`src/rtl/coffee_bus_pkg.sv`:
```
// Shared types for the CPU/VGA memory arbiter: default widths, FSM state
// encoding and the owner status codes.
package coffee_bus_pkg;

  localparam int ADDR_W_DEF = 16;
  localparam int DATA_W_DEF = 32;

  typedef enum logic [2:0] {
    ST_IDLE     = 3'd0,
    ST_CPU_ACC  = 3'd1,
    ST_CPU_WAIT = 3'd2,
    ST_CPU_DONE = 3'd3,
    ST_VGA_ACC  = 3'd4,
    ST_VGA_WAIT = 3'd5,
    ST_VGA_DONE = 3'd6
  } arb_state_t;

  localparam logic [1:0] OWN_IDLE = 2'b00;
  localparam logic [1:0] OWN_CPU  = 2'b01;
  localparam logic [1:0] OWN_VGA  = 2'b10;

  function automatic logic [1:0] owner_of(input arb_state_t st);
    logic [1:0] own;
    case (st)
      ST_CPU_ACC, ST_CPU_WAIT, ST_CPU_DONE: own = OWN_CPU;
      ST_VGA_ACC, ST_VGA_WAIT, ST_VGA_DONE: own = OWN_VGA;
      default:                              own = OWN_IDLE;
    endcase
    return own;
  endfunction

endpackage

```
`src/rtl/arb_streak_counter.sv`:
```
// Saturating count of CPU grants taken while VGA was waiting; o_sat tells
// the arbiter that VGA must be served next.
module arb_streak_counter #(
  parameter int MAX = 4
) (
  input  logic clk,
  input  logic rst,
  input  logic i_inc,
  input  logic i_clr,
  output logic o_sat
);

  localparam int CW = (MAX > 1) ? $clog2(MAX + 1) : 1;
  localparam logic [CW-1:0] MAX_C = CW'(MAX);

  logic [CW-1:0] r_count;

  // Clear wins over increment; the count never passes MAX.
  always_ff @(posedge clk or posedge rst) begin
    if (rst) begin
      r_count <= '0;
    end else if (i_clr) begin
      r_count <= '0;
    end else if (i_inc && (r_count < MAX_C)) begin
      r_count <= r_count + CW'(1);
    end else begin
      r_count <= r_count;
    end
  end

  assign o_sat = (r_count >= MAX_C);

endmodule

```
`src/rtl/mem_arbiter.sv`:
```
// Two-master arbiter for the single MMU port: CPU (read/write) has priority,
// the VGA fetcher (read-only) wins when urgent or after a bounded CPU streak.
module mem_arbiter
  import coffee_bus_pkg::*;
#(
  parameter int ADDR_W        = ADDR_W_DEF,
  parameter int DATA_W        = DATA_W_DEF,
  parameter int RD_LAT        = 1,
  parameter int MAX_CPU_BURST = 4
) (
  input  logic              clk,
  input  logic              rst,
  input  logic              cpuReq,
  input  logic              cpuWe,
  input  logic [ADDR_W-1:0] cpuAddr,
  input  logic [DATA_W-1:0] cpuWData,
  output logic [DATA_W-1:0] cpuRData,
  output logic              cpuStall,
  input  logic              vgaReq,
  input  logic              vgaUrgent,
  input  logic [ADDR_W-1:0] vgaAddr,
  output logic [DATA_W-1:0] vgaRData,
  output logic              vgaAck,
  output logic [ADDR_W-1:0] memAddr,
  output logic [DATA_W-1:0] memWData,
  output logic              memWren,
  input  logic [DATA_W-1:0] memQ,
  input  logic              memBusy,
  output logic [1:0]        owner
);

  localparam int LAT_W = (RD_LAT > 1) ? $clog2(RD_LAT) : 1;
  localparam logic [LAT_W-1:0] LAT_LOAD = LAT_W'(RD_LAT - 1);

  arb_state_t        r_state;
  arb_state_t        w_next;
  logic [ADDR_W-1:0] r_addr;
  logic [DATA_W-1:0] r_wdata;
  logic              r_we;
  logic [LAT_W-1:0]  r_lat_cnt;
  logic [DATA_W-1:0] r_cpu_rdata;
  logic [DATA_W-1:0] r_vga_rdata;
  logic              w_grant_cpu;
  logic              w_grant_vga;
  logic              w_accept;
  logic              w_in_wait;
  logic              w_lat_done;
  logic              w_streak_sat;

  assign w_accept   = ((r_state == ST_CPU_ACC) || (r_state == ST_VGA_ACC)) && !memBusy;
  assign w_in_wait  = (r_state == ST_CPU_WAIT) || (r_state == ST_VGA_WAIT);
  assign w_lat_done = (r_lat_cnt == '0);

  arb_streak_counter #(
    .MAX (MAX_CPU_BURST)
  ) u_streak (
    .clk   (clk),
    .rst   (rst),
    .i_inc (w_grant_cpu & vgaReq),
    .i_clr (w_grant_vga),
    .o_sat (w_streak_sat)
  );

  // State register.
  always_ff @(posedge clk or posedge rst) begin
    if (rst) begin
      r_state <= ST_IDLE;
    end else begin
      r_state <= w_next;
    end
  end

  // Arbitration and access sequencing; every grant passes through IDLE first.
  always_comb begin
    w_next      = r_state;
    w_grant_cpu = 1'b0;
    w_grant_vga = 1'b0;
    case (r_state)
      ST_IDLE: begin
        if (vgaReq && vgaUrgent) begin
          w_grant_vga = 1'b1;
          w_next      = ST_VGA_ACC;
        end else if (cpuReq && vgaReq && w_streak_sat) begin
          w_grant_vga = 1'b1;
          w_next      = ST_VGA_ACC;
        end else if (cpuReq) begin
          w_grant_cpu = 1'b1;
          w_next      = ST_CPU_ACC;
        end else if (vgaReq) begin
          w_grant_vga = 1'b1;
          w_next      = ST_VGA_ACC;
        end else begin
          w_next = ST_IDLE;
        end
      end
      ST_CPU_ACC: begin
        if (memBusy) begin
          w_next = ST_CPU_ACC;
        end else if (r_we) begin
          w_next = ST_CPU_DONE;
        end else begin
          w_next = ST_CPU_WAIT;
        end
      end
      ST_CPU_WAIT: begin
        if (w_lat_done) begin
          w_next = ST_CPU_DONE;
        end else begin
          w_next = ST_CPU_WAIT;
        end
      end
      ST_VGA_ACC: begin
        if (memBusy) begin
          w_next = ST_VGA_ACC;
        end else begin
          w_next = ST_VGA_WAIT;
        end
      end
      ST_VGA_WAIT: begin
        if (w_lat_done) begin
          w_next = ST_VGA_DONE;
        end else begin
          w_next = ST_VGA_WAIT;
        end
      end
      ST_CPU_DONE: w_next = ST_IDLE;
      ST_VGA_DONE: w_next = ST_IDLE;
      default:     w_next = ST_IDLE;
    endcase
  end

  // Request latching, read-latency countdown and read-data capture.
  always_ff @(posedge clk or posedge rst) begin
    if (rst) begin
      r_addr      <= '0;
      r_wdata     <= '0;
      r_we        <= 1'b0;
      r_lat_cnt   <= '0;
      r_cpu_rdata <= '0;
      r_vga_rdata <= '0;
    end else begin
      if (w_grant_cpu) begin
        r_addr  <= cpuAddr;
        r_wdata <= cpuWData;
        r_we    <= cpuWe;
      end else if (w_grant_vga) begin
        r_addr  <= vgaAddr;
        r_wdata <= '0;
        r_we    <= 1'b0;
      end
      if (w_accept) begin
        r_lat_cnt <= LAT_LOAD;
      end else if (w_in_wait && !w_lat_done) begin
        r_lat_cnt <= r_lat_cnt - LAT_W'(1);
      end
      if ((r_state == ST_CPU_WAIT) && w_lat_done) begin
        r_cpu_rdata <= memQ;
      end
      if ((r_state == ST_VGA_WAIT) && w_lat_done) begin
        r_vga_rdata <= memQ;
      end
    end
  end

  assign memAddr  = r_addr;
  assign memWData = r_wdata;
  assign memWren  = (r_state == ST_CPU_ACC) && r_we;
  assign cpuStall = cpuReq && (r_state != ST_CPU_DONE);
  assign cpuRData = r_cpu_rdata;
  assign vgaRData = r_vga_rdata;
  assign vgaAck   = (r_state == ST_VGA_DONE);
  assign owner    = owner_of(r_state);

endmodule

```
`config.mk`:
```
export PLATFORM = ihp-sg13g2
export DESIGN_NAME = mem_arbiter
export DESIGN_NICKNAME = d
export VERILOG_FILES = /design/src/rtl/coffee_bus_pkg.sv /design/src/rtl/arb_streak_counter.sv /design/src/rtl/mem_arbiter.sv
export SDC_FILE = /design/constraint.sdc
export NUM_CORES = 1
export LEC_CHECK = 0
export BUFFER_PORTS_ARGS = -buffer_cell sg13g2_buf_2
export CORE_UTILIZATION = 49
export DETAILED_ROUTE_END_ITERATION = 7
export PLACE_DENSITY_LB_ADDON = 0.3
export SYNTH_ARGS = -nofsm -noshare
export SYNTH_HDL_FRONTEND = slang
export SYNTH_SLANG_ARGS = --single-unit
```
`constraint.sdc`:
```
create_clock -name clk -period 3 [get_ports clk]
set_input_delay 0.3 -clock clk [delete_from_list [all_inputs] [get_ports clk]]
set_output_delay 0.3 -clock clk [all_outputs]
set_load 0.01 [all_outputs]
```
; After elaboration in Yosys (flattened, before gate mapping)
; Index checks and enable logic that the tools add are counted.
[classes]
add_sub_neg = 2
order_cmp = 2
n_eq_ne = 7
mux = 30
n_bitwise = 2
reduce_logical = 19
[op_table]
columns = cell, count
row1 = 32-bit two-way mux, 2
row2 = 16-bit two-way mux, 2
row3 = 3-bit two-way mux, 6
row4 = 1-bit two-way mux, 16
row5 = 3-bit one-hot mux with 5 select lines, 1
row6 = 1-bit logical AND, 10
row7 = 3-bit equality test (second input constant), 3
row8 = 3-bit by 2-bit equality test with 1-bit output (second input constant), 2
row9 = 2-bit nonzero test, 3
row10 = 3-bit OR reduction, 2
row11 = 2-bit two-way mux, 2
row12 = 2-bit one-hot mux with 2 select lines, 1
row13 = 3-bit by 1-bit adder with 3-bit output (second input constant), 1
row14 = 3-bit by 1-bit equality test with 1-bit output (second input constant), 1
row15 = 3-bit >= comparator (second input constant), 1
row16 = 3-bit logical NOT, 1
row17 = 3-bit < comparator (second input constant), 1
row18 = 3-bit by 2-bit != test with 1-bit output (second input constant), 1
row19 = 1-bit logical OR, 2
row20 = 1-bit AND, 1
row21 = 1-bit logical NOT, 1
row22 = 1-bit inverter, 1
row23 = 1-bit subtractor (second input constant), 1
[totals]
regBits = 120
out_inout_bits = 117
word_cells = 70

; Depth between registers and ports, before layout
[depth]
depth_word = 9
mapped_depth = 8

; Modules after synthesis
; From an unflattened synthesis, not the netlist that was laid out.
[unflattened]
cells_unflattened = 355
hier_area_um2 = 9217.7
[by_module_without_submodules]
columns = module, n_inst, cells_per_inst, area_per_inst_um2
row1 = mem_arbiter, 1, 342, 8976.4
row2 = arb_streak_counter, 1, 13, 241.3

; Least setup slack after synthesis
; OpenSTA, ideal clock, no wires.
[synth_timing]
kind = register to register
start = register r_state[0]
end = register r_addr[0], in the netlist memAddr[0]
setup_ns = 0.122
arrival_time_ns = 0.973
required_time_ns = 2.878
slack_ns = 1.905
stages_incl_launch_ff = 8
n_path_buf = 3
cell_sequence = dfrbpq_1 > buf_16 > nor3_2 > and3_1 > buf_8 > buf_16 > mux2_1 > mux2_1
[synth_between]
elab_chain_cells = 3
word_cells_on_any_way = 5
classes_between = mux: 3 / reduce/logical: 2
[synth_lines]
columns = item, line
row1 = start: declaration, mem_arbiter.sv:35  ; arb_state_t r_state;
row2 = start signal: assignment, mem_arbiter.sv:69  ; r_state <= w_next;
row3 = 3-bit logical NOT (*), mem_arbiter.sv:78  ; case (r_state)
row4 = 1-bit two-way mux, mem_arbiter.sv:78
row5 = 16-bit two-way mux or 2-bit nonzero test (tied branches), n/a
row6 = end signal: assignment, mem_arbiter.sv:143  ; r_addr <= cpuAddr;
row7 = end signal: assignment, mem_arbiter.sv:147  ; r_addr <= vgaAddr;
row8 = end: declaration, mem_arbiter.sv:37  ; logic [ADDR_W-1:0] r_addr;
; Every way passes the cells marked *; elsewhere a longest branch is shown, timed or not.
; A chain may end at the register's enable or synchronous reset.

; Worst setup path in the final report
[layout_timing]
start = register r_state[0]
end = register r_wdata[28], in the netlist memWData[28]
[layout_between]
elab_chain_cells = 3
word_cells_on_any_way = 5
classes_between = mux: 3 / reduce/logical: 2
[layout_lines]
columns = item, line
row1 = 3-bit logical NOT (*), mem_arbiter.sv:78
row2 = 1-bit two-way mux, mem_arbiter.sv:78
row3 = 32-bit two-way mux or 2-bit nonzero test (tied branches), n/a
row4 = end signal: assignment, mem_arbiter.sv:144  ; r_wdata <= cpuWData;
row5 = end: declaration, mem_arbiter.sv:38  ; logic [DATA_W-1:0] r_wdata;
; Marked as above.

==> impl_results.md <==
* Initial antenna violation count at 0
* Post-CTS setup buffer count at 0
* Post-route clock period utilization at ~58%
* Buf/Inv on CP at 5
* Worst Hold Class: in2reg
* Drt drc at 0
* Sw Ratio at 23.3%
* Longest Clk Path Bufs at 3
* LEAKAGE at 0.476 uW
* CTS Root Cell: buf_4
* Total gr overflow at 0
* GRT Total Usage at 8.70%
* Final #Nets at around 750
* Die height at 171 um
* Final Util at 65.9%
* GP Congestion at between 0.5 and 0.6
* Sequential fraction of the synthesis area at 65.1%
* FP Rows at 35
* Peak Freq at around 580 MHz
* Psw at 1520 uW
* Cell family with most CP delay: buffers and inverters
* Max incr delay on CP at ~0.27 ns
* Yosys top cell by area: dfrbpq_1
* Post-Syn Area at 9030 um^2
* Power density over the cells at 552 nW/um^2
* Area Overhead vs Synth at 30.7%
* Pins over their fanout limit at 1
* Cells after Synth at approximately 350
* Ys flop type: dfrbpq_1
* IO Port Bufs at 219
* Top-count cell post-synth: dfrbpq_1
* Startpoint types: register
* Synth cell count leaders: 120 x dfrbpq_1, 94 x mux2_1, 40 x inv_1
* Synth top area share at about two thirds
* Critical path type: reg2reg
* Core box area at 17,900 um^2
* Vias in the first global route at between 3,000 and 4,000
* Fin. Hold Viols at 0
* Final-report max-slew violation count at 0
* #FFs+latches synth at 120
* Grt Metal2 use at 21.0%
* Vias per Instance at approximately 5.5
* Routed Antenna Nets at 0
* CP most frequent cell: buf_1
* Max Cap Viol at 0
* Share of layout cells above drive strength 1 at 42.4%
* Crit path required time at 3.31 ns
* Unrepaired setup endpoints after global routing: false
* Syn nets at 452
* Worst Tran Pin Value at 0.340 ns
* Outcome: complete, but fails checks
* Starting DRT DRC Count at 154
* Distinct cells, synth at 23
* Drt total wl at 19.1 mm
* Final Skew at 0.00945 ns
* Minimum clock period at 1.73 ns
* Worst path cell trace: buf_1, nor3_2, and3_1, buf_1, buf_1, buf_1, a22oi_1, inv_1
* CP arrival at 2.04 ns
* Tapcell Cnt at 0
* Worst slew margin at 86.4%
* Antenna diodes at 0
* Clock slew at reported path FFs at 0.04 ns
* H-tree levels at 5
* Die area at 29,200 um^2
* Post-Syn Area per Cell at 25.9 um^2
* CP Capture Type: register
* CTS buffer count at 49
* Total number of vias at 3,573
* Sequential share of power at 53.9%
* Hold_buf cts at 0
* Top cells by area, synth: dfrbpq_1 65%, mux2_1 19%, a22oi_1 4.0%
* Metal3 Use GR at between 10 and 15%
* Comb pwr share at a little over a quarter
* Pin count of the biggest net entering global routing at 17
* Worst vdd ir at 0.00555 V
* Drt pass-1 iters at 4
* Die Width at 171 um
* Int Pwr at 4990 uW
* Critical-path maximum fanout at 8
* Sink Count at 120
* Clock share of power at 19.5%
* Avg WL per Cell at 29.5 um
* Synthesis Warnings at 1
* Violated checks: fanout limit
* Top Ports at 220
* Endpoints failing setup at 0
* Post-CTS sizing at 0
* WHS at a little under 0.07 ns
* Grt peak-use layer: Metal2
* Sum Neg Setup Slack at 0 ns
* Critical Path Slowest Stage Cell: and3_1
* Hpwl dp at 15.1 mm
* CTS tree: done
* Clock Latency Late Sink at ~0.42 ns
* Initial core utilization at 50.4%
* First-pass GRT wire length at 28.6 mm
* Metal4 Use GR at 0%
[placed cells by master, fill, tap and decap left out]
| cell | instances |
|---|---|
| a21o_1 | 1 |
| a21oi_1 | 2 |
| a22oi_1 | 33 |
| and2_1 | 1 |
| and3_1 | 1 |
| buf_1 | 44 |
| buf_2 | 219 |
| buf_4 | 33 |
| buf_8 | 16 |
| dfrbpq_1 | 120 |
| inv_1 | 48 |
| mux2_1 | 94 |
| mux2_2 | 3 |
| nand2_1 | 5 |
| nand2b_1 | 2 |
| nand2b_2 | 1 |
| nand4_1 | 1 |
| nor2_1 | 6 |
| nor3_1 | 2 |
| nor3_2 | 3 |
| nor4_1 | 1 |
| o21ai_1 | 13 |
[kinds of logic (layout without fill, tap and decap cells)]
group                  count (synthesis)  count (layout)  synth area share (%)
and+or+nand+nor                       23              23                  2.47
buffers and inverters                 60             360                  7.24
AOI/OAI and AO/OA                     49              49                  5.61
muxes                                 97              97                  19.6
DFF                                  120             120                  65.1
[per-stage QoR]
stage	worst slack [ns]	instance area, um^2	power, uW	std cells
final	1.27	11800	6510	649
after global routing	1.15	11800	6840	649
after CTS	1.28	11800	6560	649
after detailed placement	1.29	10900	5280	592
after global placement	1.36	10900	5240	592
after floorplan	0.437	9030	4560	349
[per-layer routing]
| metal | share of wire, % | wire length (um) | vias up |
|---|---|---|---|
| Metal1 | - | - | 1907 |
| Metal2 | 53 | 10100 | 1636 |
| Metal3 | 46 | 8870 | 30 |
| Metal4 | 1.0 | 192 | 0 |
| Metal5 | 0 | 0 | - |
[worst register-to-register path: cells and delay by family, from the launching register on]
kind	cells	stage delay, ns
flip-flops	1	0.19
AO/OA/AOI/OAI	1	0.11
AND/OR/NAND/NOR	2	0.45
buffers and inverters	5	0.87
[sequential cells by signal (all words and copies together), names as in the netlist]
signal / cells
memWData: 32
r_lat_cnt: 1
cpuRData: 32
r_state: 3
r_we: 1
vgaRData: 32
memAddr: 16
u_streak.r_count: 3
[power by group through the flow]
stage                     combinational, uW  clock [uW]  sequential [uW]
final                                  1730        1270             3510
after global routing                   1880        1370             3580
after CTS                              1760        1280             3520
after detailed placement               1750           0             3540
after global placement                 1720           0             3530
after floorplan                         927           0             3630
[worst paths after layout]
kind | from | end | slack (ns) | cells after the start
worst max-delay path | r_state[0] | memWData[28] | 1.27 | 8
worst min-delay path | cpuWData[24] | memWData[24] | 0.07 | 3
worst max register to register | r_state[0] | memWData[28] | 1.27 | 8
worst min register to register | u_streak.r_count[1] | u_streak.r_count[1] | 0.30 | 1
max in group asynchronous | rst | memWData[4] | 1.88 | 6
min in group asynchronous | rst | vgaRData[25] | 0.27 | 2
[cell type report]
class,instances,area (um^2)
flip-flops and latches,120,5880
clock inverters,8,43.5
multi-input cells,169,2500
fillers,831,6110
inverters,40,218
clock buffers,49,856
repair buffers,263,2310
Power figures use the tool's default switching activity.
